<file path="src/rtl/ifq_pkg.sv">
// Shared types for the instruction prefetch queue: FSM states, queue entry
// layout and the word-increment helper used for fetch/response PC tracking.
package ifq_pkg;

  localparam int XLEN       = 32;
  localparam int INST_BYTES = 4;

  typedef enum logic {
    FETCH = 1'b0,
    DRAIN = 1'b1
  } ifq_state_t;

  typedef struct packed {
    logic [XLEN-1:0] inst;
    logic [XLEN-1:0] pc_plus4;
  } ifq_entry_t;

  function automatic logic [XLEN-1:0] next_word(input logic [XLEN-1:0] pc);
    return pc + XLEN'(INST_BYTES);
  endfunction

endpackage

</file>
<file path="src/rtl/ifq_fifo.sv">
// Circular buffer of DEPTH instruction entries with push/pop/clear.
// Pointers wrap naturally because DEPTH is a power of two.
module ifq_fifo
  import ifq_pkg::*;
#(
  parameter int DEPTH = 4
) (
  input  logic                       clk,
  input  logic                       rst,
  input  logic                       i_push,
  input  logic                       i_pop,
  input  logic                       i_clear,
  input  ifq_entry_t                 i_data,
  output ifq_entry_t                 o_head,
  output logic [$clog2(DEPTH):0]     o_count,
  output logic                       o_full,
  output logic                       o_empty
);

  localparam int PTR_W = $clog2(DEPTH);
  localparam int CNT_W = PTR_W + 1;

  ifq_entry_t       r_mem [DEPTH];
  logic [PTR_W-1:0] r_wr_ptr;
  logic [PTR_W-1:0] r_rd_ptr;
  logic [CNT_W-1:0] r_count;

  logic w_do_push;
  logic w_do_pop;

  assign o_empty   = (r_count == '0);
  assign o_full    = (r_count == CNT_W'(DEPTH));
  assign o_count   = r_count;
  assign o_head    = r_mem[r_rd_ptr];

  // A push into a full queue is fine when the head leaves in the same cycle.
  assign w_do_pop  = i_pop && !o_empty;
  assign w_do_push = i_push && (!o_full || w_do_pop);

  always_ff @(posedge clk) begin
    if (rst || i_clear) begin
      r_wr_ptr <= '0;
      r_rd_ptr <= '0;
      r_count  <= '0;
    end else begin
      if (w_do_push) r_wr_ptr <= r_wr_ptr + PTR_W'(1);
      if (w_do_pop)  r_rd_ptr <= r_rd_ptr + PTR_W'(1);
      case ({w_do_push, w_do_pop})
        2'b10:   r_count <= r_count + CNT_W'(1);
        2'b01:   r_count <= r_count - CNT_W'(1);
        default: r_count <= r_count;
      endcase
    end
  end

  always_ff @(posedge clk) begin
    if (w_do_push && !i_clear) r_mem[r_wr_ptr] <= i_data;
  end

endmodule

</file>
<file path="src/rtl/ifetch_queue.sv">
// Instruction prefetch queue between imem and IF/ID with redirect flush.
// Optional macro IFQ_BYPASS_EN: forward a response straight to IF/ID when the queue is empty.
module ifetch_queue
  import ifq_pkg::*;
#(
  parameter int          DEPTH    = 4,
  parameter logic [31:0] RESET_PC = 32'h0000_0000
) (
  input  logic        clk,
  input  logic        rst,
  output logic        imem_req_valid,
  input  logic        imem_req_ready,
  output logic [31:0] imem_addr,
  input  logic        imem_rsp_valid,
  input  logic [31:0] imem_rsp_data,
  output logic        inst_valid,
  input  logic        inst_ready,
  output logic [31:0] inst_out,
  output logic [31:0] pc_plus4_out,
  input  logic        redirect,
  input  logic [31:0] redirect_pc
);

  localparam int CNT_W = $clog2(DEPTH) + 1;
  localparam int SUM_W = CNT_W + 1;

  ifq_state_t       r_state;
  logic [31:0]      r_fetch_pc;
  logic [31:0]      r_rsp_pc;
  logic [CNT_W-1:0] r_outstanding;
  logic [CNT_W-1:0] r_drop_cnt;

  ifq_state_t       w_state_nxt;
  logic [CNT_W-1:0] w_drop_nxt;
  logic [CNT_W-1:0] w_outst_after_rsp;
  logic [CNT_W-1:0] w_count;
  logic             w_full;
  logic             w_empty;
  ifq_entry_t       w_head;
  ifq_entry_t       w_push_data;
  logic [SUM_W-1:0] w_inflight;
  logic             w_credit;
  logic             w_req_fire;
  logic             w_rsp_live;
  logic             w_bypass;
  logic             w_push;
  logic             w_pop;

  // Credit: every issued request must have a guaranteed slot when it returns.
  assign w_inflight     = SUM_W'(w_count) + SUM_W'(r_outstanding);
  assign w_credit       = (w_inflight < SUM_W'(DEPTH));
  assign imem_req_valid = !rst && !redirect && w_credit;
  assign imem_addr      = r_fetch_pc;
  assign w_req_fire     = imem_req_valid && imem_req_ready;

  // A response is useful only in FETCH and only if no flush is happening now.
  assign w_rsp_live  = imem_rsp_valid && !rst && !redirect && (r_state == FETCH);
  assign w_push_data = '{inst: imem_rsp_data, pc_plus4: next_word(r_rsp_pc)};

`ifdef IFQ_BYPASS_EN
  assign w_bypass = w_rsp_live && w_empty;
`else
  assign w_bypass = 1'b0;
`endif

  assign w_push = w_rsp_live && !(w_bypass && inst_ready) && (!w_full || w_pop);
  assign w_pop  = inst_ready && !redirect && !w_empty;

  ifq_fifo #(
    .DEPTH(DEPTH)
  ) u_fifo (
    .clk    (clk),
    .rst    (rst),
    .i_push (w_push),
    .i_pop  (w_pop),
    .i_clear(redirect),
    .i_data (w_push_data),
    .o_head (w_head),
    .o_count(w_count),
    .o_full (w_full),
    .o_empty(w_empty)
  );

  always_comb begin
    if (w_bypass) begin
      inst_valid   = 1'b1;
      inst_out     = w_push_data.inst;
      pc_plus4_out = w_push_data.pc_plus4;
    end else begin
      inst_valid   = !w_empty;
      inst_out     = w_empty ? 32'h0 : w_head.inst;
      pc_plus4_out = w_empty ? 32'h0 : w_head.pc_plus4;
    end
  end

  // Fetch / response PC counters and outstanding request tracking.
  always_ff @(posedge clk) begin
    if (rst) begin
      r_fetch_pc    <= RESET_PC;
      r_rsp_pc      <= RESET_PC;
      r_outstanding <= '0;
    end else begin
      if (redirect) begin
        r_fetch_pc <= redirect_pc;
        r_rsp_pc   <= redirect_pc;
      end else begin
        if (w_req_fire) r_fetch_pc <= next_word(r_fetch_pc);
        if (w_rsp_live) r_rsp_pc   <= next_word(r_rsp_pc);
      end
      case ({w_req_fire, imem_rsp_valid})
        2'b10:   r_outstanding <= r_outstanding + CNT_W'(1);
        2'b01:   r_outstanding <= r_outstanding - CNT_W'(1);
        default: r_outstanding <= r_outstanding;
      endcase
    end
  end

  always_ff @(posedge clk) begin
    if (rst) begin
      r_state    <= FETCH;
      r_drop_cnt <= '0;
    end else begin
      r_state    <= w_state_nxt;
      r_drop_cnt <= w_drop_nxt;
    end
  end

  // Requests still in flight at a redirect return stale data and are dropped.
  always_comb begin
    w_state_nxt       = r_state;
    w_drop_nxt        = r_drop_cnt;
    w_outst_after_rsp = r_outstanding - CNT_W'(imem_rsp_valid);
    if (redirect) begin
      w_drop_nxt  = w_outst_after_rsp;
      w_state_nxt = (w_outst_after_rsp != '0) ? DRAIN : FETCH;
    end else if ((r_state == DRAIN) && imem_rsp_valid) begin
      w_drop_nxt = r_drop_cnt - CNT_W'(1);
      if (r_drop_cnt == CNT_W'(1)) w_state_nxt = FETCH;
    end
  end

endmodule

</file>
<file path="config.mk">
export PLATFORM = ihp-sg13g2
export DESIGN_NAME = ifetch_queue
export DESIGN_NICKNAME = d
export VERILOG_FILES = /design/src/rtl/ifq_pkg.sv /design/src/rtl/ifq_fifo.sv /design/src/rtl/ifetch_queue.sv
export SDC_FILE = /design/constraint.sdc
export NUM_CORES = 1
export LEC_CHECK = 0
export BUFFER_PORTS_ARGS = -buffer_cell sg13g2_buf_2
export CORE_UTILIZATION = 40
export DETAILED_ROUTE_END_ITERATION = 10
export SYNTH_ARGS = -nofsm -noshare
export SYNTH_HDL_FRONTEND = slang
export SYNTH_SLANG_ARGS = --single-unit
</file>
<file path="constraint.sdc">
create_clock -name clk -period 1.8 [get_ports clk]
set_clock_uncertainty 0.1 [all_clocks]
set_input_delay 0.18 -clock clk [delete_from_list [all_inputs] [get_ports clk]]
set_output_delay 0.18 -clock clk [all_outputs]
set_load 0.1 [all_outputs]
</file>
Word-level counts from Yosys, hierarchy flattened. Memory sizes are Yosys's and may differ from the RTL's. A register that Yosys moved wholly into a read port is not among the register bits. Index checks and enable logic that the tools add are counted.

Bits in registers: 78. Bits in writable memories: 256. Input port bits: 70. Output and inout bits: 98. Word-level logic and storage cells: 75. Memories kept: 1.

Memories: u_fifo.r_mem (depth 4, width 64, read ports 1, clocked after Yosys merged registers in 1, wr ports 1, line ifq_fifo.sv:23) `ifq_entry_t r_mem [DEPTH];`.

$add $sub $neg: 11. $lt $le $gt $ge: 1. Equal/unequal tests: 6. Muxes and demuxes: 18. Bitwise gates (word level): 1. Reductions and logical operators: 29.

Operators by type and width (number): $mux 32 (6); $add 32x3->32 const B (2); $logic_and 1x1->1 (13); $pmux 3 s2 (2); $reduce_bool 2->1 (6); $sub 3x1->3 const B (3); $add 3x1->3 const B (2); $mux 1 (6); $mux 3 (2); $add 2x1->2 const B (2); $add 3x3->4 (1); $eq 2x1->1 const B (2); $eq 2x2->1 const B (2); $logic_not 1->1 (4); $lt 4x3->1 const B (1); $mux 2 (2); $eq 3x1->1 const B (1); $eq 3x3->1 const B (1); $logic_not 3->1 (1); $logic_or 1x1->1 (3); $reduce_bool 3->1 (1); $sub 3x1->3 (1); $reduce_and 2->1 (1); $not 1->1 (1).

Longest topological paths before layout. Gate-level depths: netlist (run 1).

Depth after elaboration: 9. Gate-level depth with buffers: 10.

Cells and area by module. A second synthesis (run 1) with hierarchy kept.

Cells, all modules: 1336. Area total of the unflattened synthesis: 31374.0 um^2.

By module, submodules not included: ifq_fifo (instances 1, cells an instance 682, area each 22012.3 um^2, sequential area each 12982.0 um^2); ifetch_queue (instances 1, cells an instance 654, area each 9361.7 um^2, sequential area each 3380.2 um^2).

Worst setup path before layout (run 1). Ideal clock, no wire load.

Kind: reg-to-output. Start: register with a tool-made name. End: output port inst_out[12]. Data arrival time: 1.451 ns. Data required time: 1.520 ns. Slack: 0.069 ns. Stages on the path, launching flop included: 6. Path buffers: 3. Cells stage by stage: dfrbpq_1 buf_1 buf_2 buf_2 mux4_1 nor2b_1.

RTL lines: to (decl) (line ifetch_queue.sv:18) `output logic [31:0] inst_out,`.

Worst setup path in the final report (run 1).
Start: register u_fifo.r_count[1] (netlist: u_fifo.o_count[1]). End: output port inst_out[29].

Longest elaborated chain between the ends: 2.

Ends and longest elaborated chain: from (decl) (line ifq_fifo.sv:26) `logic [CNT_W-1:0] r_count;`; from (signal assigned) (line ifq_fifo.sv:49) `2'b10: r_count <= r_count + CNT_W'(1);`; from (signal assigned) (line ifq_fifo.sv:50) `2'b01: r_count <= r_count - CNT_W'(1);`; from (signal assigned) (line ifq_fifo.sv:51) `default: r_count <= r_count;`; $logic_not 3->1 (line ifq_fifo.sv:31) `assign o_empty = (r_count == '0);`; $mux 32 (line ifetch_queue.sv:91) `inst_out = w_empty ? 32'h0 : w_head.inst;`.

No other way between the ends.

==> results.ini, run 1 <==
[layout]
nets=2082
stdcell_count=2017
drive_above_1_share=0.159
antenna_cells=0
nFillCells=4137
syn_to_final_growth_pct=28.0

[detailed_routing]
drc=0
wire_per_inst_um=29.7
drt_iter0_markers=539
firstDrtPassIters=5
ant_nets=0
routed_wl_um=59800
vias_per_cell=5.82
vias=11700

[pwr]
intPower_mw=16.8
leakage_nw=2720
pwr-share-clk=0.339
p_switching_mw=3.53
vdd_ir_drop_max_uv=8210
power_density_nw_per_um2=502
combPwrFrac=0.104
pwr-share-seq=0.557
swShare=0.174

[floorplanning]
io_pins=168
die_h_um=316
rows=74
fp.coreArea_um2=78500
initial_core_util=0.403
nWellTaps=0
die_area_um2=100000
die_x_um=316

[critical_path]
reg2reg_from=r_rsp_pc[11]$_SDFFE_PP0P_
path_max_fanout=8
rrSetupSlack_ns=0.14
worstRegToRegCells=6
crit_required_ns=1.52
r2r_end=u_fifo.r_mem[2][28]$_DFFE_PP_
cp_data_arrival_time_ns=1.43
critPathCaptureType=output pin
crit_type=reg -> out
cp-start-kind=flip-flop

[sta]
tightest_slew_ns=0.331
rsz0062_at_grt=yes
setup_viol=0
fin_crit_sh=0.950
drv_fanout=0
holdWs_ns=0.0405
final.setup.tns_ns=0
max_freq_mhz=585
hold_viol_final=0
period_minus_slack_ns=1.71
slew_headroom=0.868
setup_slack_ns=0.0908
drv_slew=0

[placement]
gp_congestion=0.521
dp_slack_ns=0.0937
dp.cells=1914
dp.final_hpwl_um=45500
port_buffers=167

[synth]
syn_inst=1414
avgSynthCellArea_um2=22.4
netlist_area_um2=31700
ys_types=36
ys_warn_count=1
ys_seq_area_frac=0.517
synth_seq_cells=334

[job]
maxCapViolations=0

[global_routing]
grt_overflow=0
grt_max_degree=9
grt_use_total=0.0779
grt_pass1_vias=12900
antenna_found_initial=0
grt_first_pass_wirelength_um=91600

[clock_tree]
root_buffer=buf_16
cts_inserted_buffers=51
path_clk_slew_ns=0.03
htree_levels=3
cts_sinks=334
clock_latency_ns=0.27
cts_tree=done
clk_path_buf_depth=3

[min_path]
hp-start=redirect_pc[16]
min_path_cells=3
worst_hold_path_type=in -> reg
min_to=r_rsp_pc[16]$_SDFFE_PP0P_

[run_status]
status=finished, final reports clean

==> layout make-up <==
class	instances	area, um^2	share of cell area
Multi-Input combinational cell	884	13000	0.322
Clock inverter	1	7.26	0.000179
Timing Repair Buffer	378	5930	0.146
Tie cell	334	2420	0.0599
Inverter	29	158	0.00390
Clock buffer	57	2590	0.0638
Sequential cell	334	16400	0.404
==> worst max-delay path, stage by stage (launching register included) <==
cell      delay [ns]
dfrbpq_1        0.22
buf_2           0.15
nor3_2          0.06
buf_8           0.11
buf_8           0.09
buf_1           0.13
buf_1           0.10
nor2b_1         0.15
buf_16          0.14
==> cell usage in the layout, fill, tap and decap left out, types with 15 or more instances in the layout <==
master,synthesis,final
a21oi_1,56,56
a22oi_1,20,20
buf_1,56,115
buf_16,1,118
buf_2,41,141
dfrbpq_1,334,333
dlygate4sd3_1,0,42
inv_1,29,29
mux2_1,262,262
mux4_1,64,64
nand2_1,59,59
nand3_1,37,37
nand4_1,27,27
nor2_1,43,43
nor2b_1,74,57
nor2b_2,0,17
nor3_1,21,20
nor4_1,15,15
nor4_2,15,15
o21ai_1,47,47
tiehi,1,334
xnor2_1,47,47
xor2_1,23,23
==> sequential cells by signal, indices dropped and copies added (netlist names), named ones only <==
register / flops
r_state: 1
u_fifo.r_rd_ptr: 2
r_drop_cnt: 3
u_fifo.r_mem: 256
r_rsp_pc: 31
u_fifo.r_wr_ptr: 2
r_outstanding: 3
imem_addr: 31
u_fifo.o_count: 3
==> cells by family after synthesis <==
logic type | share of synthesized area
simple gates | 0.109
flops | 0.517
mux | 0.227
buf+inv | 0.0734
compound gates | 0.0411
xor+xnor | 0.0321
other cells | 0.000229
==> how the worst max path moves through the flow <==
stage / endpoint / depth (start not counted) / start / slack, ns
CTS: inst_out[29] / 8 / u_fifo.o_count[1]$_SDFFE_PP0P_ / -0.02
detailed placement: r_rsp_pc[26]$_SDFFE_PP0P_ / 7 / r_rsp_pc[9]$_SDFFE_PP0P_ / 0.09
global placement: u_fifo.r_mem[3][27]$_DFFE_PP_ / 6 / r_rsp_pc[9]$_SDFFE_PP0P_ / 0.09
finish: inst_out[29] / 8 / u_fifo.o_count[1]$_SDFFE_PP0P_ / 0.09
floorplan: inst_out[12] / 5 / flip-flop / 0.07
global route: inst_out[29] / 8 / u_fifo.o_count[1]$_SDFFE_PP0P_ / -0.06
==> synth_stat cells (all sizes together) <==
cell type  number  share of area
and3           14         0.0056
dfrbpq        334           0.52
a22oi          20         0.0069
inv            29         0.0050
nand3b          2        0.00080
and2           12         0.0034
a21oi          56          0.016
nand3          37          0.011
nand2          61          0.014
or3             5         0.0020
tiehi           1        0.00023
buf           166          0.068
xnor2          47          0.022
xor2           23          0.011
mux4           64          0.077
mux2          262           0.15
a21o            6         0.0024
and4            5         0.0023
nor3           26         0.0086
nor2           44          0.010
nor4           30          0.015
or4             2        0.00092
a221oi          5         0.0023
nor2b          74          0.021
nand4          27         0.0093
o21ai          47          0.013
or2             9         0.0026
nand2b          6         0.0017
==> stage by stage <==
stage	power, mW	cell area, um^2	util
after floorplan	12.9	34100	-
after global placement	13.4	37100	0.472
after detailed placement	13.4	37100	0.472
after CTS	20.4	40300	0.513
after global routing	20.9	40500	0.516
final	20.3	40500	0.516
==> power groups by stage <==
stage	registers [mW]	clock network, mW	logic [mW]
finish	11.3	6.89	2.11
global route	11.4	7.24	2.27
CTS	11.3	6.98	2.08
detailed placement	11.4	0	2.01
global placement	11.4	0	1.98
floorplan	11.4	0	1.42
==> metal layers <==
metal   global-route usage  up-vias  wire length (um)
Metal1                   -     6194                 -
Metal2               0.183     5397             31200
Metal3               0.132      135             28000
Metal4            0.000299        4               582
Metal5                   0        -                13
==> what timing repair did <==
item,in CTS,in global routing
cloned,0,0
endpoints found under the setup margin,36,85
endpoints found under the hold margin,136,2
pin swaps,0,2
setup buffers,0,3
resized for setup,5,27
hold buffers,40,2
(Power assumes the default switching activity.)
==> run 2: changes to the inputs <==
--- a/config.mk
+++ b/config.mk
@@ -5,8 +5,10 @@
 export SDC_FILE = /design/constraint.sdc
 export NUM_CORES = 1
 export LEC_CHECK = 0
+export ABC_AREA = 1
 export BUFFER_PORTS_ARGS = -buffer_cell sg13g2_buf_2
 export CORE_UTILIZATION = 40
+export CTS_CLUSTER_SIZE = 5
 export DETAILED_ROUTE_END_ITERATION = 10
 export SYNTH_ARGS = -nofsm -noshare
 export SYNTH_HDL_FRONTEND = slang
==> results.ini, run 2 <==
[detailed_routing]
drc=0  ; unchanged
firstDrtPassIters=5  ; unchanged
wire_per_inst_um=24.3  ; -18%
vias=15400  ; +31%
vias_per_cell=5.47  ; -6.0%
ant_nets=0  ; unchanged
routed_wl_um=68700  ; +15%
drt_iter0_markers=641  ; +19%

[sta]
period_minus_slack_ns=2.52  ; +0.807 ns
setup_viol=109  ; +109
max_freq_mhz=397  ; -32%
holdWs_ns=0.0637  ; +0.0232 ns
drv_fanout=1  ; +1
rsz0062_at_grt=yes
tightest_slew_ns=0.408  ; +0.0768 ns
slew_headroom=0.837  ; -0.0306
setup_slack_ns=-0.717  ; -0.807 ns
fin_crit_sh=1.40  ; +0.449
hold_viol_final=0  ; unchanged
drv_slew=0  ; unchanged

[layout]
antenna_cells=0  ; unchanged
final_util=0.623  ; +0.107
layout_commonest_cell=tiehi
layout_common_cells=334 x tiehi, 324 x dfrbpq_1, 283 x a21oi_1, 227 x buf_1, 181 x inv_1
drive_above_1_share=0.216  ; +0.0571
nets=2872  ; +38%
stdcell_count=2821  ; +40%
largest_reg_flops=256  ; unchanged
top_register=u_fifo.r_mem
syn_to_final_growth_pct=52.9
nFillCells=3526  ; -15%
final_cell_area_um2=45600  ; +13%

[synth]
synth_mux_area_frac=0.0256  ; -0.202
synth-xor-area-share=0.0136  ; -0.0185
synth_compound_area_frac=0.183  ; +0.142
synth_seq_cells=334  ; unchanged
yosysTopAreaCell=dfrbpq_1
synthSimpleGateAreaFrac=0.160  ; +0.0512
synth_comb_area_leader=compound AO/OA/AOI/OAI gates
netlist_area_um2=29800  ; -5.8%
synth_flop_cell=dfrbpq_1
netlist.area_leader.share=0.549  ; +0.0320
ys_seq_area_frac=0.549  ; +0.0320
ys_warn_count=1  ; unchanged
yosys-top-cells-count=375 x a21oi_1, 334 x dfrbpq_1, 188 x inv_1, 180 x nor2_1, 170 x o21ai_1
ys_types=29  ; -19%
avgSynthCellArea_um2=15.7  ; -30%
ys_top_cells_by_area=dfrbpq_1 55%, a21oi_1 11%, o21ai_1 5.2%
yosysMostFrequentCell=a21oi_1
syn_inst=1902  ; +35%

[job]
maxCapViolations=0  ; unchanged

[clock_tree]
root_buffer=buf_8
clk_path_buf_depth=3  ; unchanged
cts_inserted_buffers=84  ; +65%
htree_levels=4  ; +1
clock_latency_ns=0.41  ; +0.14 ns
cts_sinks=334  ; unchanged
path_clk_slew_ns=0.02  ; about the same
cts_tree=done

[pwr]
swShare=0.181  ; +0.00683
combPwrFrac=0.080  ; -0.024
pwr-share-seq=0.464  ; -0.093
intPower_mw=19.3  ; +15%
power_density_nw_per_um2=518  ; +3.2%
pwr-share-clk=0.456  ; +0.117
p_switching_mw=4.26  ; +21%
vdd_ir_drop_max_uv=30900  ; +280%
leakage_nw=2180  ; -20%

[critical_path]
cp_data_arrival_time_ns=2.69  ; +1.26 ns
path_max_fanout=3  ; -5
crit_required_ns=1.98  ; +0.46 ns
reg2reg_from=r_rsp_pc[3]$_SDFFE_PP0P_
cp-start-kind=flip-flop
r2r_end=u_fifo.r_mem[2][29]$_DFFE_PP_
rrSetupSlack_ns=-0.72  ; -0.86 ns
worstRegToRegCells=21  ; +15
crit_type=reg -> reg
critPathCaptureType=flip-flop

[placement]
dp.cells=2557  ; +34%
dpl_cell_area_um2=38000  ; +2.5%
gp_congestion=0.526  ; +0.82%
port_buffers=167  ; unchanged
dp.final_hpwl_um=48400  ; +6.4%

[global_routing]
grt_overflow=0  ; unchanged
antenna_found_initial=0  ; unchanged
grt_use_total=0.0943  ; +0.0164
grt_max_degree=17  ; +8
grt_first_pass_wirelength_um=107000  ; +17%
grt_pass1_vias=15800  ; +22%

[floorplanning]
die_area_um2=94900  ; -5.2%
fp.coreArea_um2=73200  ; -6.8%
initial_core_util=0.407  ; +0.00443
rows=71  ; -4.1%
die_x_um=308  ; -2.6%
die_h_um=308  ; -2.6%
nWellTaps=0  ; unchanged
io_pins=168  ; unchanged

[min_path]
worst_hold_path_type=in -> reg
hp-start=redirect
min_to=r_rsp_pc[0]$_SDFFE_PP0P_
min_path_cells=4  ; +1

[run_status]
violations=fanout limit, setup timing
status=complete, but fails checks

run 2: cell count changes after synthesis, moves of 97 or more:
cell      previous run  this run
nand2_1             59       162
nand2b_1             6       103
nor2_1              43       180
a21oi_1             56       375
inv_1               29       188
mux2_1             262        42
o21ai_1             47       170
run 2: area by class of cell:
cell class              count  area [um^2]  share of cell area
flip-flops and latches    334        16400               0.359
clock inverters             1         5.44            0.000119
repair buffers            618         9190               0.202
tie cells                 334         2420              0.0532
multi-input cells        1242        12100               0.265
inverters                 188         1040              0.0229
clock buffers             104         4430              0.0972
run 2: power groups by stage:
stage	Sequential (mW)	Combinational [mW]	Clock [mW]
floorplan	11.1	0.999	0
global placement	11.0	1.63	0
detailed placement	11.0	1.66	0
CTS	10.9	1.83	10.8
global route	11.0	2.06	11.2
finish	10.9	1.89	10.8
run 2: worst max-delay path by stage:
stage | startpoint | to | slack [ns] | depth (start not counted)
final | r_rsp_pc[3]$_SDFFE_PP0P_ | u_fifo.r_mem[2][29]$_DFFE_PP_ | -0.72 | 21
after global routing | r_rsp_pc[3]$_SDFFE_PP0P_ | u_fifo.r_mem[2][29]$_DFFE_PP_ | -0.89 | 21
after CTS | r_rsp_pc[3]$_SDFFE_PP0P_ | r_rsp_pc[31]$_SDFFE_PP0P_ | -0.43 | 19
after detailed placement | r_rsp_pc[3]$_SDFFE_PP0P_ | r_rsp_pc[29]$_SDFFE_PP0P_ | -0.52 | 19
after global placement | r_rsp_pc[3]$_SDFFE_PP0P_ | r_rsp_pc[29]$_SDFFE_PP0P_ | -0.42 | 19
after floorplan | imem_addr[3]$_SDFFE_PP0P_ | imem_addr[29]$_SDFFE_PP0P_ | -0.88 | 15
run 2: kinds of logic after synthesis:
| family | Yosys count |
|---|---|
| AOI/OAI and AO/OA | 590 |
| xor gates and xnor gates | 28 |
| buffers and inverters | 325 |
| DFF | 334 |
| muxes | 42 |
| other | 1 |
| and+or+nand+nor | 582 |
run 2: per-layer routing:
| metal | vias to the layer above | routed length [um] | global-route usage |
|---|---|---|---|
| Metal5 | - | 13 | 0 |
| Metal1 | 8077 | - | - |
| Metal4 | 2 | 1790 | 0.00161 |
| Metal3 | 356 | 30700 | 0.153 |
| Metal2 | 6988 | 36200 | 0.229 |
run 2: repair_timing:
item / in CTS / in global routing
pin swaps: 35 / 62
hold buffers: 66 / 0
gates resized for setup: 147 / 135
setup endpoints to repair: 138 / 210
hold endpoints to repair: 193 / 0
setup buffers: 105 / 40
run 2: through the flow:
stage          setup TNS, ns  worst slack [ns]  power (mW)
2_1_floorplan         -23.28            -0.877        12.1
3_3_place_gp          -15.71            -0.419        12.6
3_5_place_dp          -20.28            -0.521        12.7
4_1_cts               -25.16            -0.430        23.6
5_1_grt               -56.55            -0.892        24.2
6_report              -39.67            -0.717        23.6
run 2: worst max-delay path, stage by stage, from the launching register on:
cell      delay (ns)
dfrbpq_1        0.19
nand2_2         0.07
nor2b_2         0.07
nand2_2         0.09
nor2b_2         0.09
nand2_2         0.08
nor2_2          0.09
nand2_2         0.07
nor2_2          0.09
nand4_1         0.12
nor3_2          0.14
nand4_1         0.11
buf_2           0.11
nor3_2          0.12
nand4_1         0.16
nor3_2          0.16
buf_2           0.13
nand2_2         0.05
xnor2_1         0.12
buf_1           0.12
nand2_2         0.06
o21ai_1         0.04
==> run 3: changes to the inputs <==
==> constraint.sdc (replaced) <==
create_clock -name clk -period 2.7 [get_ports clk]
set_clock_uncertainty 0.1 [all_clocks]
set_input_delay 0.27 -clock clk [delete_from_list [all_inputs] [get_ports clk]]
set_output_delay 0.27 -clock clk [all_outputs]
set_load 0.1 [all_outputs]
==> results.ini, run 3 (synthesis results as in run 2) <==
[run_status]
violations=fanout limit
status=complete, but fails checks

[floorplanning]
die_x_um=308  ; unchanged
io_pins=168  ; unchanged
die_area_um2=94900  ; unchanged
fp.coreArea_um2=73200  ; unchanged
rows=71  ; unchanged
initial_core_util=0.407  ; unchanged
nWellTaps=0  ; unchanged
die_h_um=308  ; unchanged

[sta]
period_minus_slack_ns=2.54  ; +0.0263 ns
fin_crit_sh=0.942  ; -0.456
slew_headroom=0.879  ; +0.0412
drv_slew=0  ; unchanged
max_freq_mhz=393  ; -1.0%
setup_viol=0  ; -100%
holdWs_ns=0.0434  ; -0.0202 ns
drv_fanout=1  ; unchanged
hold_viol_final=0  ; unchanged
tightest_slew_ns=0.304  ; -0.103 ns

[detailed_routing]
drt_iter0_markers=476  ; -26%
routed_wl_um=61700  ; -10%
vias=14200  ; -7.7%
drc=0  ; unchanged
vias_per_cell=5.38  ; -1.5%
wire_per_inst_um=23.3  ; -4.2%
firstDrtPassIters=4  ; -1
ant_nets=0  ; unchanged

[layout]
drive_above_1_share=0.118  ; -0.0983
final_util=0.541  ; -0.0814
largest_reg_flops=256  ; unchanged
antenna_cells=0  ; unchanged
nets=2699  ; -6.0%
syn_to_final_growth_pct=32.9
layout_common_cells=375 x a21oi_1, 334 x tiehi, 329 x dfrbpq_1, 219 x buf_1, 189 x inv_1
nFillCells=4045  ; +15%
layout_commonest_cell=a21oi_1
top_register=u_fifo.r_mem
stdcell_count=2645  ; -6.2%

[clock_tree]
root_buffer=buf_8
htree_levels=4  ; unchanged
path_clk_slew_ns=0.02  ; about the same
cts_tree=done
cts_inserted_buffers=84  ; unchanged
cts_sinks=334  ; unchanged
clk_path_buf_depth=3  ; unchanged
clock_latency_ns=0.40  ; about the same

[global_routing]
grt_overflow=0  ; unchanged
grt_max_degree=17  ; unchanged
grt_pass1_vias=14700  ; -6.6%
grt_use_total=0.0832  ; -0.0111
grt_first_pass_wirelength_um=95200  ; -11%
antenna_found_initial=0  ; unchanged

[critical_path]
reg2reg_from=r_rsp_pc[3]$_SDFFE_PP0P_
worstRegToRegCells=20  ; -4.8%
crit_required_ns=2.87  ; +0.89 ns
critPathCaptureType=flip-flop
cp-start-kind=flip-flop
path_max_fanout=4  ; +1
crit_type=reg -> reg
rrSetupSlack_ns=0.16  ; +0.87 ns
r2r_end=u_fifo.r_mem[1][31]$_DFFE_PP_
worstSetupStartpoint=r_rsp_pc[3]$_SDFFE_PP0P_
cp_data_arrival_time_ns=2.71  ; +0.02 ns

[job]
maxCapViolations=0  ; unchanged

[min_path]
hp-start=redirect_pc[17]
min_path_cells=3  ; -1
min_to=imem_addr[17]$_SDFFE_PP0P_
worst_hold_path_type=in -> reg

[pwr]
power_density_nw_per_um2=390  ; -25%
leakage_nw=2360  ; +8.2%
vdd_ir_drop_max_uv=6550  ; -79%

[placement]
port_buffers=167  ; unchanged
dp.cells=2484  ; -2.9%
gp_congestion=0.522  ; -0.67%
dp.final_hpwl_um=46400  ; -4.1%

## run 3: cell type report
type                       instances  area [um^2]  area share
tie                              334         2420      0.0612
inverter                         188         1020      0.0258
multi-input combinational       1242        11400       0.288
timing repair buffer             445         3970       0.100
clock inverter                     1         5.44    0.000137
sequential                       334        16400       0.413
clock buffer                     101         4410       0.111
## run 3: how the worst max path moves through the flow
| stage | end | slack, ns | cells after the start |
|---|---|---|---|
| after detailed placement | r_rsp_pc[31]$_SDFFE_PP0P_ | -0.05 | 18 |
| after CTS | u_fifo.r_mem[0][31]$_DFFE_PP_ | 0.07 | 18 |
| after global placement | r_rsp_pc[31]$_SDFFE_PP0P_ | -0.02 | 18 |
| final | u_fifo.r_mem[1][31]$_DFFE_PP_ | 0.16 | 20 |
| after global routing | u_fifo.r_mem[1][31]$_DFFE_PP_ | -0.04 | 20 |
| after floorplan | imem_addr[29]$_SDFFE_PP0P_ | 0.02 | 15 |
## run 3: timing repair
| item | CTS | global route |
|---|---|---|
| endpoints found under the hold margin | 141 | 0 |
| setup buffers | 3 | 16 |
| endpoints found under the setup margin | 5 | 30 |
| pin swaps | 1 | 6 |
| gates resized for setup | 0 | 4 |
| gates cloned | 0 | 0 |
| hold buffers | 40 | 0 |
## run 3: critical path: stages (launching register included)
cell,delay (ns)
dfrbpq_1,0.21
nand2_2,0.08
nor2b_2,0.08
nand2_2,0.07
nor2b_2,0.08
nand2_2,0.07
nor2_2,0.07
nand2_2,0.08
nor2_2,0.07
nand4_1,0.15
nor3_2,0.15
nand4_1,0.14
buf_2,0.12
nor3_2,0.09
nand4_1,0.15
nor3_2,0.17
nand3_1,0.18
xnor2_1,0.13
buf_2,0.12
nand2_1,0.05
o21ai_1,0.04
## run 3: where the power goes
part / total (mW) / switching (mW) / internal, mW
clock: 7.14 / 1.96 / 5.19
sequential: 7.30 / 0.144 / 7.15
combinational: 1.02 / 0.629 / 0.396
total: 15.5 / 2.73 / 12.7
## run 3: routing by layer
layer   GRT usage  wire [um]
Metal3      0.146      29200
Metal4   0.000224       1120
Metal5          0          0
Metal2      0.190      31400
## run 3: metrics by stage
stage	power (mW)	setup TNS (ns)	instance area [um^2]	worst slack, ns
after floorplan	8.04	0	32200	0.0214
after global placement	8.28	-0.0193	34400	-0.0185
after detailed placement	8.32	-0.187	34400	-0.0542
after CTS	15.5	0	39500	0.0689
after global routing	15.9	-0.0948	39600	-0.0362
final	15.5	0	39600	0.157
